==> src/rtl/fb_scan_if.sv <==
// Frame-buffer read port shared by fb_scan_reader (master) and the frame buffer (slave).
interface fb_scan_if;
  logic        i_frame_ready;
  logic [11:0] i_read_data;
  logic        o_read_req;
  logic [9:0]  o_read_x;
  logic [8:0]  o_read_y;

  modport master (input i_frame_ready, input i_read_data,
                  output o_read_req, output o_read_x, output o_read_y);
  modport slave  (output i_frame_ready, output i_read_data,
                  input o_read_req, input o_read_x, input o_read_y);
endinterface

==> src/rtl/fb_scan_reader.sv <==
// HDMI-domain frame-buffer scan-out: raster timing, 2:1 upscaled reads, RGB444->RGB888 output.
// Optional macro FB_SCAN_TEST_PATTERN_EN shows colour bars before the first frame is displayed.
module fb_scan_reader #(
  parameter int H_ACTIVE     = 640,
  parameter int H_FP         = 16,
  parameter int H_SYNC       = 96,
  parameter int H_BP         = 48,
  parameter int V_ACTIVE     = 480,
  parameter int V_FP         = 10,
  parameter int V_SYNC       = 2,
  parameter int V_BP         = 33,
  parameter int SRC_WIDTH    = 320,
  parameter int SRC_HEIGHT   = 240,
  parameter int READ_LATENCY = 1
) (
  input  logic        i_clk,
  input  logic        i_rst,
  fb_scan_if.master   fb,
  output logic        o_hsync,
  output logic        o_vsync,
  output logic        o_de,
  output logic [23:0] o_rgb,
  output logic        o_frame_start
);

  localparam int H_TOTAL = H_ACTIVE + H_FP + H_SYNC + H_BP;
  localparam int V_TOTAL = V_ACTIVE + V_FP + V_SYNC + V_BP;
  localparam int HW      = $clog2(H_TOTAL);
  localparam int VW      = $clog2(V_TOTAL);
  localparam int PD      = READ_LATENCY + 1;

  localparam logic [HW-1:0] H_LAST = HW'(H_TOTAL - 1);
  localparam logic [HW-1:0] H_VIS  = HW'(H_ACTIVE);
  localparam logic [HW-1:0] HS_BEG = HW'(H_ACTIVE + H_FP);
  localparam logic [HW-1:0] HS_END = HW'(H_ACTIVE + H_FP + H_SYNC);
  localparam logic [VW-1:0] V_LAST = VW'(V_TOTAL - 1);
  localparam logic [VW-1:0] V_VIS  = VW'(V_ACTIVE);
  localparam logic [VW-1:0] VS_BEG = VW'(V_ACTIVE + V_FP);
  localparam logic [VW-1:0] VS_END = VW'(V_ACTIVE + V_FP + V_SYNC);
  localparam logic [9:0]    X_MAX  = 10'(SRC_WIDTH - 1);
  localparam logic [8:0]    Y_MAX  = 9'(SRC_HEIGHT - 1);

  typedef enum logic [1:0] {
    WAIT_FRAME = 2'd0,
    ARMED      = 2'd1,
    DISPLAY    = 2'd2
  } state_t;

  function automatic logic [23:0] rgb444_to_888(input logic [11:0] p);
    return {p[11:8], p[11:8], p[7:4], p[7:4], p[3:0], p[3:0]};
  endfunction

  state_t          r_state;
  state_t          w_state_next;
  logic [HW-1:0]   r_h_cnt;
  logic [VW-1:0]   r_v_cnt;
  logic            w_last;
  logic            w_act;
  logic            w_hs;
  logic            w_vs;
  logic            w_first;
  logic            w_req;
  logic [9:0]      w_src_x_raw;
  logic [8:0]      w_src_y_raw;
  logic [9:0]      w_src_x;
  logic [8:0]      w_src_y;
  logic [9:0]      r_read_x;
  logic [8:0]      r_read_y;
  logic [PD:0]     r_act_p;
  logic [PD:0]     r_hs_p;
  logic [PD:0]     r_vs_p;
  logic [PD:0]     r_first_p;
  logic [PD:0]     r_req_p;
  logic [23:0]     w_rgb_next;
  logic [23:0]     r_rgb;

  always_ff @(posedge i_clk or posedge i_rst) begin
    if (i_rst) begin
      r_h_cnt <= {HW{1'b0}};
      r_v_cnt <= {VW{1'b0}};
    end else if (r_h_cnt == H_LAST) begin
      r_h_cnt <= {HW{1'b0}};
      if (r_v_cnt == V_LAST) r_v_cnt <= {VW{1'b0}};
      else                   r_v_cnt <= r_v_cnt + 1'b1;
    end else begin
      r_h_cnt <= r_h_cnt + 1'b1;
    end
  end

  always_comb begin
    w_last      = (r_h_cnt == H_LAST) && (r_v_cnt == V_LAST);
    w_act       = (r_h_cnt < H_VIS) && (r_v_cnt < V_VIS);
    w_hs        = !((r_h_cnt >= HS_BEG) && (r_h_cnt < HS_END));
    w_vs        = !((r_v_cnt >= VS_BEG) && (r_v_cnt < VS_END));
    w_first     = (r_h_cnt == {HW{1'b0}}) && (r_v_cnt == {VW{1'b0}});
    w_req       = w_act && (r_state == DISPLAY);
    w_src_x_raw = 10'(r_h_cnt >> 1);
    w_src_y_raw = 9'(r_v_cnt >> 1);
    if (w_src_x_raw > X_MAX) w_src_x = X_MAX;
    else                     w_src_x = w_src_x_raw;
    if (w_src_y_raw > Y_MAX) w_src_y = Y_MAX;
    else                     w_src_y = w_src_y_raw;
  end

  always_ff @(posedge i_clk or posedge i_rst) begin
    if (i_rst) r_state <= WAIT_FRAME;
    else       r_state <= w_state_next;
  end

  // Arming waits for the raster wrap so display always begins at pixel (0,0).
  always_comb begin
    w_state_next = r_state;
    case (r_state)
      WAIT_FRAME: begin
        if (fb.i_frame_ready) w_state_next = ARMED;
        else                  w_state_next = WAIT_FRAME;
      end
      ARMED: begin
        if (w_last) w_state_next = DISPLAY;
        else        w_state_next = ARMED;
      end
      DISPLAY: w_state_next = DISPLAY;
      default: w_state_next = WAIT_FRAME;
    endcase
  end

  // Index 0 is the request stage; index PD lines up with data returned READ_LATENCY later.
  always_ff @(posedge i_clk or posedge i_rst) begin
    if (i_rst) begin
      r_act_p   <= {(PD+1){1'b0}};
      r_hs_p    <= {(PD+1){1'b1}};
      r_vs_p    <= {(PD+1){1'b1}};
      r_first_p <= {(PD+1){1'b0}};
      r_req_p   <= {(PD+1){1'b0}};
      r_read_x  <= 10'd0;
      r_read_y  <= 9'd0;
      r_rgb     <= 24'h000000;
    end else begin
      r_act_p   <= {r_act_p[PD-1:0], w_act};
      r_hs_p    <= {r_hs_p[PD-1:0], w_hs};
      r_vs_p    <= {r_vs_p[PD-1:0], w_vs};
      r_first_p <= {r_first_p[PD-1:0], w_first};
      r_req_p   <= {r_req_p[PD-1:0], w_req};
      r_rgb     <= w_rgb_next;
      if (w_req) begin
        r_read_x <= w_src_x;
        r_read_y <= w_src_y;
      end
    end
  end

`ifdef FB_SCAN_TEST_PATTERN_EN
  localparam int BAR_W = H_ACTIVE / 8;

  function automatic logic [23:0] bar_colour(input logic [2:0] bar);
    case (bar)
      3'd0:    return 24'hFFFFFF;
      3'd1:    return 24'hFFFF00;
      3'd2:    return 24'h00FFFF;
      3'd3:    return 24'h00FF00;
      3'd4:    return 24'hFF00FF;
      3'd5:    return 24'hFF0000;
      3'd6:    return 24'h0000FF;
      default: return 24'h000000;
    endcase
  endfunction

  logic [2:0] w_bar;
  logic [2:0] r_bar_p [PD:0];

  always_comb begin
    w_bar = 3'(int'(r_h_cnt) / BAR_W);
  end

  always_ff @(posedge i_clk or posedge i_rst) begin
    if (i_rst) begin
      for (int i = 0; i <= PD; i++) r_bar_p[i] <= 3'd0;
    end else begin
      r_bar_p[0] <= w_bar;
      for (int i = 1; i <= PD; i++) r_bar_p[i] <= r_bar_p[i-1];
    end
  end
`endif

  // A visible pixel without a request can only occur before DISPLAY.
  always_comb begin
    w_rgb_next = 24'h000000;
    if (r_req_p[PD-1]) begin
      w_rgb_next = rgb444_to_888(fb.i_read_data);
    end else if (r_act_p[PD-1]) begin
`ifdef FB_SCAN_TEST_PATTERN_EN
      w_rgb_next = bar_colour(r_bar_p[PD-1]);
`else
      w_rgb_next = 24'h000000;
`endif
    end else begin
      w_rgb_next = 24'h000000;
    end
  end

  assign fb.o_read_req = r_req_p[0];
  assign fb.o_read_x   = r_read_x;
  assign fb.o_read_y   = r_read_y;
  assign o_de          = r_act_p[PD];
  assign o_hsync       = r_hs_p[PD];
  assign o_vsync       = r_vs_p[PD];
  assign o_frame_start = r_first_p[PD];
  assign o_rgb         = r_rgb;

endmodule

==> src/flat_wrapper.sv <==
// flat-port wrapper written by rule: the top's interface ports become plain ports
module fb_scan_reader_flat 
#(
  parameter int H_ACTIVE     = 640,
  parameter int H_FP         = 16,
  parameter int H_SYNC       = 96,
  parameter int H_BP         = 48,
  parameter int V_ACTIVE     = 480,
  parameter int V_FP         = 10,
  parameter int V_SYNC       = 2,
  parameter int V_BP         = 33,
  parameter int SRC_WIDTH    = 320,
  parameter int SRC_HEIGHT   = 240,
  parameter int READ_LATENCY = 1
)
  (i_clk, i_rst, o_hsync, o_vsync, o_de, o_rgb, o_frame_start, fb_i_frame_ready, fb_i_read_data, fb_o_read_req, fb_o_read_x, fb_o_read_y);
  fb_scan_if fb_i ();
  input  logic i_clk;
  input  logic i_rst;
  output logic o_hsync;
  output logic o_vsync;
  output logic o_de;
  output logic [23:0] o_rgb;
  output logic o_frame_start;
  input wire logic [$bits(fb_i.i_frame_ready)-1:0] fb_i_frame_ready;
  input wire logic [$bits(fb_i.i_read_data)-1:0] fb_i_read_data;
  output wire logic [$bits(fb_i.o_read_req)-1:0] fb_o_read_req;
  output wire logic [$bits(fb_i.o_read_x)-1:0] fb_o_read_x;
  output wire logic [$bits(fb_i.o_read_y)-1:0] fb_o_read_y;
  assign fb_i.i_frame_ready = fb_i_frame_ready;
  assign fb_i.i_read_data = fb_i_read_data;
  assign fb_o_read_req = fb_i.o_read_req;
  assign fb_o_read_x = fb_i.o_read_x;
  assign fb_o_read_y = fb_i.o_read_y;
  fb_scan_reader #(.H_ACTIVE(H_ACTIVE), .H_FP(H_FP), .H_SYNC(H_SYNC), .H_BP(H_BP), .V_ACTIVE(V_ACTIVE), .V_FP(V_FP), .V_SYNC(V_SYNC), .V_BP(V_BP), .SRC_WIDTH(SRC_WIDTH), .SRC_HEIGHT(SRC_HEIGHT), .READ_LATENCY(READ_LATENCY)) u_core (.i_clk(i_clk), .i_rst(i_rst), .fb(fb_i), .o_hsync(o_hsync), .o_vsync(o_vsync), .o_de(o_de), .o_rgb(o_rgb), .o_frame_start(o_frame_start));
endmodule
==> config.mk <==
export PLATFORM = asap7
export DESIGN_NAME = fb_scan_reader_flat
export DESIGN_NICKNAME = d
export VERILOG_FILES = /design/src/rtl/fb_scan_if.sv /design/src/rtl/fb_scan_reader.sv /design/src/flat_wrapper.sv
export SDC_FILE = /design/constraint.sdc
export NUM_CORES = 1
export LEC_CHECK = 0
export BUFFER_PORTS_ARGS = -buffer_cell BUFx3_ASAP7_75t_R
export CAP_MARGIN = 40
export CORE_ASPECT_RATIO = 0.6
export CORE_MARGIN = 1
export CORE_UTILIZATION = 34
export CORNER = BC
export DETAILED_ROUTE_END_ITERATION = 10
export HOLD_SLACK_MARGIN = 12.0
export PLACE_DENSITY = 0.58
export REMOVE_ABC_BUFFERS = 1
export SYNTH_ARGS = -nofsm -noshare
export SYNTH_HDL_FRONTEND = slang
export SYNTH_SLANG_ARGS = --single-unit
==> constraint.sdc <==
# times in ps, capacitances in fF
create_clock -name i_clk -period 255 [get_ports i_clk]
set_input_delay 51 -clock i_clk [delete_from_list [all_inputs] [get_ports i_clk]]
set_output_delay 51 -clock i_clk [all_outputs]
set_load 3 [all_outputs]
# Word-level counts from Yosys, hierarchy flattened
# Index checks and enable logic that the tools add are counted.
# Widths: inputs -> output; s select.
word_totals:
  reg_bits: 78
  input_bits: 15
  out_inout_bits: 48
  wordCells: 44
classes:
  add_sub_neg: 2
  magnitude_cmp: 8
  n_eq_ne: 4
  n_mux: 8
  reduce_logical: 11
ops:
  columns: ["cell", "n"]
  rows:
  - ["$mux 24", 1]
  - ["$add 10x1->10 const B", 2]
  - ["$eq 10x10->1 const B", 2]
  - ["$logic_not 10->1", 2]
  - ["$lt 10x10->1 const B", 2]
  - ["$lt 10x9->1 const B", 2]
  - ["$mux 10", 2]
  - ["$mux 9", 2]
  - ["$ge 10x10->1 const B", 1]
  - ["$ge 10x9->1 const B", 1]
  - ["$gt 9x8->1 const B", 1]
  - ["$gt 9x9->1 const B", 1]
  - ["$logic_and 1x1->1", 6]
  - ["$pmux 2 s3", 1]
  - ["$eq 2x1->1 const B", 1]
  - ["$eq 2x2->1 const B", 1]
  - ["$logic_not 1->1", 2]
  - ["$logic_not 2->1", 1]
  - ["$mux 2", 1]
  - ["$mux 1", 1]

# Longest topological paths before layout
# Gate-level depths: netlist of the first run.
depth:
  ltp_word: 4
  mapped_depth: 8
  mapped_depth_nobuf: 6

# Worst setup path before layout of the first run
# OpenSTA, ideal clock, no wires.
synth_path:
  kind: "register to register"
  from: "register u_core.r_h_cnt[0]"
  to: "register u_core.r_v_cnt[8]"
  setup_ps: 14.7
  t_arrival_ps: 196.4
  slack_ps: 43.9
  path_stages_with_launch: 6
  path_buffers: 1
  synth_period_minus_slack_ps: 211.1
  path_cell_list: "DFFASRHQNx1 OR4x1 OR5x1 BUFx3 OR4x1 XOR2x2"
synth_between:
  elab_chain_cells: 1
synth_lines:
  columns: ["item", "line", "source"]
  rows:
  - ["start: declaration", "fb_scan_reader.sv:55", "logic [HW-1:0] r_h_cnt;"]
  - ["start signal: assignment", "fb_scan_reader.sv:79", "r_h_cnt <= {HW{1'b0}};"]
  - ["start signal: assignment", "fb_scan_reader.sv:82", "r_h_cnt <= {HW{1'b0}};"]
  - ["start signal: assignment", "fb_scan_reader.sv:86", "r_h_cnt <= r_h_cnt + 1'b1;"]
  - ["$eq 10x10->1", "fb_scan_reader.sv:81", "end else if (r_h_cnt == H_LAST) begin"]
  - ["end signal: assignment", "fb_scan_reader.sv:80", "r_v_cnt <= {VW{1'b0}};"]
  - ["end signal: assignment", "fb_scan_reader.sv:83", "if (r_v_cnt == V_LAST) r_v_cnt <= {VW{1'b0}};"]
  - ["end signal: assignment", "fb_scan_reader.sv:84", "else r_v_cnt <= r_v_cnt + 1'b1;"]
  - ["end: declaration", "fb_scan_reader.sv:56", "logic [VW-1:0] r_v_cnt;"]
# No other way between the ends.
# A chain may end at the register's enable or synchronous reset.

# Worst setup path in the final report of the first run
layout_path:
  from: "register u_core.r_h_cnt[1]"
  to: "register u_core.r_v_cnt[3]"
# Same word-level chain as after synthesis.

==> flow_summary.toml, run 1 <==
[finish]
diodes = 0
areaGrowthSynthToFinish_pct = 26.7
design_area_sq_um = 53.7
fillerInstances = 619
nets = 425
drive_above_1_share = 0.376

[yosys]
syn_area_sq_um = 42.4
synth_area_leaders = "DFFASRHQNx1 58%, INVx1 5.6%, OA21x2 4.3%"
ys_seq_area_frac = 0.581
synth_top_area_share = 0.581
yosysTopAreaCell = "DFFASRHQNx1"
synth-seq-cells = 65
syn_avg_cell_area_sq_um = 0.154
yosys_warnings = 1
yosys-top-cells-count = "65 x DFFASRHQNx1, 54 x INVx1, 20 x BUFx2"
ys_types = 31
synth_ff_type = "DFFASRHQNx1"
synthMostInstantiatedCell = "DFFASRHQNx1"
synthCells = 275
async_flop_share = 1.00

[timing]
finalSetupViolations = 0
rsz0062_at_grt = "false"
maxSlewHeadroom = 0.665
fin_crit_ps = 214
report.final.hold_viol_count = 0
skew_ps = 2.81
maxSlewViolCount = 0
worstMarginPinSlew_ps = 107
tns_ps = 0
max_freq_mhz = 4680
period_share = 0.839

[floorplanning]
dieArea_sq_um = 175
die_w_um = 16.4
rows = 31
core_region_area_sq_um = 120
die_h_um = 10.6
initial_core_util = 0.353
ios = 63

[route]
first_iter_violations = 52
drc = 0
drt-total-wl_um = 799
viasPerCell = 5.83
drtAntennaViolNets = 0
firstDrtPassIters = 2
via_count = 2781
routedWlPerCell_um = 1.68

[clocking]
htree_levels = 3
cts_buffer_depth = 2
numCtsBuffers = 9
clk_latency_ps = 47
cts_resized = 0
postCtsSetupRepairBufs = 0
cts.sinks = 65
cts_tree = "built"
cts.clk_slew.worst_paths_ps = 17
cts-root-buf = "BUFx4"

[power]
ir_drop_mv = 2.79
p_leak_nw = 28.7
powerDensity_nw_per_um2 = 9630
p_total_uw = 517

[worst_setup_path]
cp_data_required_time_ps = 289
path_max_fanout = 8
start_kind = "flip-flop"
critPathArrivalTime_ps = 247
path_class = "flip-flop to flip-flop"
critPathCaptureType = "flip-flop"

[status]
status = "finished clean"

[placement]
io_buffers = 60
placedInstanceArea_sq_um = 51.3
dpl.hpwl_um = 596
place.gp.congestion = 0.520

[worst_hold_path]
hp-class = "input port to async pin"

[global_routing]
grt_start_max_net_pins = 31
grt_pass1_vias = 2532
grtUsageTotal = 0.0577
overflow = 0
grt_pass1_wl_um = 1260

[flow_run]
drv_cap = 0
## layout make-up
class                      instances  area (sq um)  area share
sequential                        65          24.6       0.459
multi-input combinational        124          12.9       0.240
timing repair buffer              88          7.52       0.140
tie                               67          2.93      0.0546
inverter                          55          2.43      0.0453
tap                               62          1.81      0.0337
clock buffer                      10         0.991      0.0185
clock inverter                     6         0.510     0.00950
## metrics by stage
stage	worst slack, ps	hold WS (ps)	std cells	utilization
floorplan	26.6	30.8	311	-
global route	35.2	21.1	477	0.447
detailed placement	45.8	31.3	449	0.427
finish	41.2	23.0	477	0.447
global placement	48.2	31.0	449	0.427
CTS	42.1	22.3	477	0.447
## sequential cells by signal (all words and copies together) (netlist names)
| signal | flops |
|---|---|
| u_core.fb.o_read_y | 8 |
| u_core.r_act_p | 3 |
| u_core.r_hs_p | 3 |
| u_core.r_state | 2 |
| u_core.r_req_p | 2 |
| u_core.r_first_p | 3 |
| u_core.o_rgb | 12 |
| u_core.r_h_cnt | 10 |
| u_core.r_vs_p | 3 |
| u_core.fb.o_read_x | 9 |
| u_core.r_v_cnt | 10 |
## path summary, 6_finish.rpt
kind                       slack (ps)  cells past startpoint               endpoint               start
setup / recovery                   41                      4      u_core.r_v_cnt[3]   u_core.r_h_cnt[1]
max in group asynchronous         160                      3      u_core.r_v_cnt[2]               i_rst
hold reg to reg                    28                      1       u_core.r_hs_p[2]    u_core.r_hs_p[1]
hold / removal                     23                      2  u_core.fb.o_read_x[6]               i_rst
min in group i_clk                 24                      3       u_core.o_rgb[19]  fb_i_read_data[11]
setup reg to reg                   41                      4      u_core.r_v_cnt[3]   u_core.r_h_cnt[1]
## power by group
group / total, mW / switching, mW / internal, mW
combinational: 0.0294 / 0.0201 / 0.00926
sequential: 0.230 / 0.0000000000000000629 / 0.230
clock: 0.257 / 0.154 / 0.103
total: 0.517 / 0.174 / 0.343
## worst max-delay path: stages (launching register included)
cell	delay, ps
DFFASRHQNx1	61
OR5x1	57
OR5x1	41
XOR2x2	27
AND2x2	14
## logic make-up after synthesis
family	count (synthesis)	share of synthesized area
DFF	65	0.581
other	2	0.00206
xor gates and xnor gates	9	0.0341
buffers and inverters	84	0.113
and+or+nand+nor	79	0.180
AOI/OAI and AO/OA	36	0.0894
## metal layers
metal	GRT usage	vias to the layer above	wire [um]
M4	0.0294	31	87
M1	-	1047	-
M5	0.0185	0	26
M6	0	0	0
M2	0.143	1560	353
M3	0.0954	143	332
M7	0	-	0
## cells in the final DEF, fill, tap and decap left out, types with 2 or more instances in the layout
cell type	count
AND5x1	4
INVx2	2
BUFx4	9
OR3x1	11
AOI21x1	3
INVx4	3
OR2x2	3
AND4x1	2
DFFASRHQNx1	65
TIEHIx1	65
OAI21x1	8
XOR2x2	6
BUFx3	76
OA21x2	18
INVx1	53
AO21x1	5
OR5x1	5
XNOR2x2	3
INVx3	2
BUFx2	13
NOR2x1	5
TIELOx1	2
OR4x1	5
AND2x2	17
AND3x1	8
NAND2x1	15
## repair_timing
item                                    CTS  global route
hold buffers                             12             0
endpoints found under the hold margin    12             0
endpoints found under the setup margin    0             0
Note: power is estimated with default switching activity, not from simulation.
==> inputs of run 2 (changes only) <==
- PLACE_DENSITY: 0.58 -> 0.6
- clock period: 255 -> 175 ps (I/O delays scaled with it)
==> run 2 against run 1 <==
The flow now finishes with violations (setup timing). Worst hold slack worse by 8.7 ps. Clock power up 44%. Cell area up 11%. Sequential power up 46%. Via count up 7.9%. Register-to-register slack worse by 51 ps. Maximum frequency up 16%. Worst setup slack worse by 51 ps. Power up 46%. Non-clock buffer count up 53. Global-route usage up 0.26 points. Critical path depth up 3. Critical endpoint is now u_core.fb.o_read_y[3]. Largest power group unchanged.
==> flow_summary.toml, run 2 (synthesis gave the netlist of run 1 again) <==
[floorplanning]
rows = 31
dieArea_sq_um = 175
die_w_um = 16.4
core_region_area_sq_um = 120
ios = 63
initial_core_util = 0.353
die_h_um = 10.6

[route]
drtAntennaViolNets = 0
via_count = 3000
firstDrtPassIters = 2
drt-total-wl_um = 818
drt-m2-wl_um = 336
routedWlPerCell_um = 1.54
dr_wl_m4_um = 105
first_iter_violations = 70
drc = 0
wl_m3_um = 353
viasPerCell = 5.66

[timing]
tns_ps = -171
report.final.hold_viol_count = 0
maxSlewViolCount = 0
fin_crit_ps = 184
holdWs_ps = 14.3
worstMarginPinSlew_ps = 99.4
finalSetupViolations = 25
skew_ps = 2.85
period_share = 1.05
max_freq_mhz = 5420
rsz0062_at_grt = "true"
worst_slack_ps = -9.43
maxSlewHeadroom = 0.689

[finish]
fin_cells = 530
nets = 478
largest_reg_flops = 12
fillerInstances = 609
fin_util = 0.496
final_cell_mix = "108 x BUFx3, 65 x DFFASRHQNx1, 65 x TIEHIx1"
design_area_sq_um = 59.6
diodes = 0
drive_above_1_share = 0.466
areaGrowthSynthToFinish_pct = 40.6
layout_commonest_cell = "BUFx3"

[placement]
placedInstanceArea_sq_um = 54.2
dpl.hpwl_um = 589
place.gp.congestion = 0.541
placed_cells = 478
io_buffers = 60

[power]
powerDensity_nw_per_um2 = 12700
p_leak_nw = 36.3
ir_drop_mv = 3.17

[clocking]
cts_buffer_depth = 2
cts.clk_slew.worst_paths_ps = 18
cts-root-buf = "BUFx4"
clk_latency_ps = 47
cts.sinks = 65
htree_levels = 3
cts_tree = "built"
numCtsBuffers = 9

[worst_setup_path]
critPathArrivalTime_ps = 218
timing.rr.end = "u_core.fb.o_read_y[3]"
ff2ff_path_depth = 7
path_max_fanout = 8
start_kind = "flip-flop"
endpoint = "u_core.fb.o_read_y[3]"
path_class = "flip-flop to flip-flop"
r2r-start = "u_core.r_v_cnt[8]"
crit_start = "u_core.r_v_cnt[8]"
cp_data_required_time_ps = 208
reg2reg_slack_ps = -9
critPathCaptureType = "flip-flop"

[status]
violations = "setup timing"
status = "finished with violations"

[global_routing]
grtUsageTotal = 0.0603
grt_pass1_vias = 2829
grt_start_max_net_pins = 28
overflow = 0
grt_pass1_wl_um = 1330

[flow_run]
drv_cap = 0

[worst_hold_path]
hp-class = "input port to async pin"
-- run 2: worst max-delay path, stage by stage (launching register included) --
cell and delay, ps:
DFFASRHQNx1 45, OR4x1 32, AND3x4 25, NAND3x2 11
INVx3 12, BUFx6f 18, NAND2x1 9, OA21x2 16
-- run 2: worst min path at each step --
stage	start	to	slack, ps	depth (start not counted)
global route	i_rst	u_core.r_act_p[2]	15	3
finish	i_rst	u_core.r_act_p[2]	14	3
CTS	i_rst	u_core.r_act_p[1]	16	3
floorplan	u_core.r_act_p[0]	u_core.r_act_p[1]	31	1
global placement	u_core.r_vs_p[1]	u_core.r_vs_p[2]	31	1
detailed placement	u_core.r_act_p[0]	u_core.r_act_p[1]	31	1
-- run 2: routing by layer --
metal / part of all wire / vias to the layer above / GRT usage
M3: 0.43 / 179 / 0.105
M5: 0.027 / 0 / 0.0187
M6: 0 / 0 / 0
M2: 0.41 / 1637 / 0.143
M4: 0.13 / 32 / 0.0313
M1: - / 1152 / -
M7: 0 / - / 0
-- run 2: final cells by class --
type | count | area (sq um) | share of cell area
Inverter | 55 | 2.45 | 0.0411
Multi-Input combinational cell | 124 | 13.9 | 0.233
Tie cell | 67 | 2.93 | 0.0492
Timing Repair Buffer | 141 | 12.4 | 0.208
Clock buffer | 10 | 0.991 | 0.0166
Clock inverter | 6 | 0.510 | 0.00857
Sequential cell | 65 | 24.6 | 0.414
Tap cell | 62 | 1.81 | 0.0303
-- run 2: repair_timing --
item / in CTS / in global routing
resized for setup: 8 / 7
setup buffers: 4 / 5
cloned: 1 / 0
hold endpoints to repair: 30 / 0
setup endpoints to repair: 28 / 29
hold buffers: 26 / 0
pin swaps: 9 / 10
-- run 2: where the power goes --
| group | internal, mW | total [mW] | switching (mW) |
|---|---|---|---|
| sequential | 0.336 | 0.336 | 0.0000000000000000763 |
| combinational | 0.0204 | 0.0516 | 0.0312 |
| clock | 0.151 | 0.370 | 0.219 |
-- run 2: metrics by stage --
step                      total power [mW]  setup slack [ps]
after detailed placement             0.384             -6.46
after global placement               0.383             -6.14
after floorplan                      0.369             -43.5
after CTS                            0.765             -7.61
after global routing                 0.786             -13.6
final                                0.757             -9.43
==> inputs of run 3 (changes only) <==
- ABC_AREA: not set -> 1
- CAP_MARGIN: 40 -> 20
- PLACE_DENSITY: 0.6 -> 0.59
==> run 3 against run 2 <==
The run still ends with setup timing unresolved. Sequential cell count unchanged. First-iteration DRC count decreased by 16%. Routed wire length increased by 7.7%. Final cell count increased by 10%. Combinational power increased by 6.2%. Sequential share of layout area decreased by 2.8 points. Maximum frequency increased by 3.6%. Clock-buffer cell count unchanged. Synthesized cell count increased by 18%. Cell area increased by 7.2%. Worst setup slack improved by 6.5 ps. Power increased by 7.5%. Critical endpoint is now u_core.r_v_cnt[3]. Largest cell class unchanged. Highest routed layer unchanged.
==> flow_summary.toml, run 3 <==
[worst_setup_path]
crit_start = "u_core.r_h_cnt[9]"
timing.rr.end = "u_core.r_v_cnt[3]"
path_class = "flip-flop to flip-flop"
cp_data_required_time_ps = 208
path_max_fanout = 5
reg2reg_slack_ps = -3
cp_cell_sequence = "NOR2x2 > NAND3x1 > INVx1 > NAND2x1 > BUFx3 > NAND2x2 > OAI21x1"
critPathCaptureType = "flip-flop"
r2r-start = "u_core.r_h_cnt[9]"
cp_slowest_stage_delay_ps = 55
endpoint = "u_core.r_v_cnt[3]"
start_kind = "flip-flop"
crit_slowest_cell = "DFFASRHQNx1"
ff2ff_path_depth = 7
critPathArrivalTime_ps = 211

[route]
drt-total-wl_um = 881
first_iter_violations = 59
drtAntennaViolNets = 0
via_count = 3182
routedWlPerCell_um = 1.51
firstDrtPassIters = 4
viasPerCell = 5.45
drc = 0

[yosys]
synth_ff_type = "DFFASRHQNx1"
ys_seq_area_frac = 0.525
syn_avg_cell_area_sq_um = 0.145
yosys_warnings = 1
yosysTopAreaCell = "DFFASRHQNx1"
synth_top_area_share = 0.525
synth_area_leaders = "DFFASRHQNx1 53%, INVx1 7.6%, OAI21x1 7.2%"
synth-seq-cells = 65
ys_types = 26
async_flop_share = 1.00
syn_area_sq_um = 46.9
synthMostInstantiatedCell = "INVx1"
yosys-top-cells-count = "81 x INVx1, 65 x DFFASRHQNx1, 35 x NOR2x1"
synthCells = 324

[timing]
worst_slack_ps = -2.97
tns_ps = -12.6
holdWs_ps = 16.3
maxSlewHeadroom = 0.695
rsz0062_at_grt = "true"
report.final.hold_viol_count = 0
period_share = 1.02
maxSlewViolCount = 0
skew_ps = 3.02
worstMarginPinSlew_ps = 97.6
finalSetupViolations = 11
max_freq_mhz = 5620
fin_crit_ps = 178

[power]
netSwitchingPower_uw = 271
clkPwrFrac = 0.521
combPwrFrac = 0.067
powerDensity_nw_per_um2 = 12800
ir_drop_mv = 3.87
p_int_uw = 543
switching_share = 0.333
power_frac_seq = 0.412
p_leak_nw = 36.7

[clocking]
clk_latency_ps = 47
numCtsBuffers = 9
cts-root-buf = "BUFx4"
cts_buffer_depth = 2
cts_tree = "built"
cts.sinks = 65
cts.clk_slew.worst_paths_ps = 18
htree_levels = 3

[finish]
fin_util = 0.474
nets = 528
diodes = 0
largest_reg_flops = 12
drive_above_1_share = 0.367
final_cell_mix = "100 x BUFx3, 78 x INVx1, 65 x DFFASRHQNx1, 65 x TIEHIx1, 34 x NOR2x1"
areaGrowthSynthToFinish_pct = 36.2
fillerInstances = 695
layout_commonest_cell = "BUFx3"

[status]
status = "finished with violations"
violations = "setup timing"

[global_routing]
grtUsageTotal = 0.0593
grt_start_max_net_pins = 23
grt_pass1_wl_um = 1440
use_m3 = 0.100
use_m2 = 0.152
grt_pass1_vias = 2962
overflow = 0
m4_usage = 0.0244
gr-max-usage-layer = "M2"

[worst_hold_path]
hp-class = "input port to async pin"

[floorplanning]
die_w_um = 17.2
dieArea_sq_um = 190
initial_core_util = 0.348
core_region_area_sq_um = 135
rows = 33
ios = 63
die_h_um = 11.1

[placement]
place.gp.congestion = 0.524
dpl.hpwl_um = 669
io_buffers = 60

[flow_run]
drv_cap = 0
run 3: layer usage:
layer | share of wire | routed length (um)
M2 | 0.47 | 417
M3 | 0.42 | 367
M4 | 0.083 | 73
M5 | 0.025 | 22
M6 | 0 | 0
M7 | 0 | 0
run 3: worst max-delay path: cells and delay by family (launching register included):
kind	cells	cell delay, ps
AND/OR/NAND/NOR	4	65
buffers and inverters	2	35
flip-flops	1	55
AO/OA/AOI/OAI	1	6
run 3: worst min path at each step:
stage | from | endpoint | slack, ps | cells after the start
after detailed placement | u_core.r_hs_p[0] | u_core.r_hs_p[1] | 31 | 1
after global routing | fb_i_read_data[1] | u_core.o_rgb[5] | 15 | 5
after floorplan | u_core.r_act_p[0] | u_core.r_act_p[1] | 31 | 1
after CTS | i_rst | u_core.r_state[0] | 16 | 4
after global placement | u_core.r_hs_p[0] | u_core.r_hs_p[1] | 31 | 1
final | i_rst | u_core.r_act_p[0] | 16 | 4
run 3: cell type report:
class	count	area, sq um	share of cell area
clock buffers	10	1.15	0.0180
flip-flops and latches	65	24.6	0.386
inverters	83	3.76	0.0589
clock inverters	6	0.583	0.00913
multi-input cells	153	17.0	0.267
repair buffers	134	11.8	0.185
tie cells	67	2.93	0.0459
well taps	66	1.92	0.0301
run 3: kinds of logic (layout without fill, tap and decap cells):
kind of cell    count (synthesis)  in the layout  share of synthesized area
flops                          65             65                      0.525
other cells                     2             67                    0.00187
compound gates                 39             39                     0.0942
buf+inv                       104            233                      0.117
xor+xnor                       13             13                     0.0445
simple gates                  101            101                      0.217
run 3: per-stage QoR:
step	setup slack [ps]	instances	total power, mW	cell area [sq um]
finish	-2.97	584	0.814	63.8
global route	-7.22	584	0.845	63.8
CTS	0.127	578	0.824	62.6
detailed placement	-0.706	534	0.387	58.8
global placement	1.75	534	0.386	58.8
floorplan	-51.8	368	0.372	47.9
run 3: power groups by stage:
stage | clock network [mW] | logic [mW] | registers [mW]
detailed placement | 0 | 0.0409 | 0.346
global placement | 0 | 0.0407 | 0.346
global route | 0.451 | 0.0589 | 0.335
CTS | 0.434 | 0.0545 | 0.335
floorplan | 0 | 0.0259 | 0.346
finish | 0.424 | 0.0548 | 0.335
run 3: timing repair:
item | 4_1_cts | 5_1_grt
cloned | 0 | 1
gates resized for setup | 0 | 17
endpoints found under the setup margin | 15 | 25
pin swaps | 1 | 13
hold buffers | 27 | 0
setup buffers | 1 | 5
endpoints found under the hold margin | 23 | 0
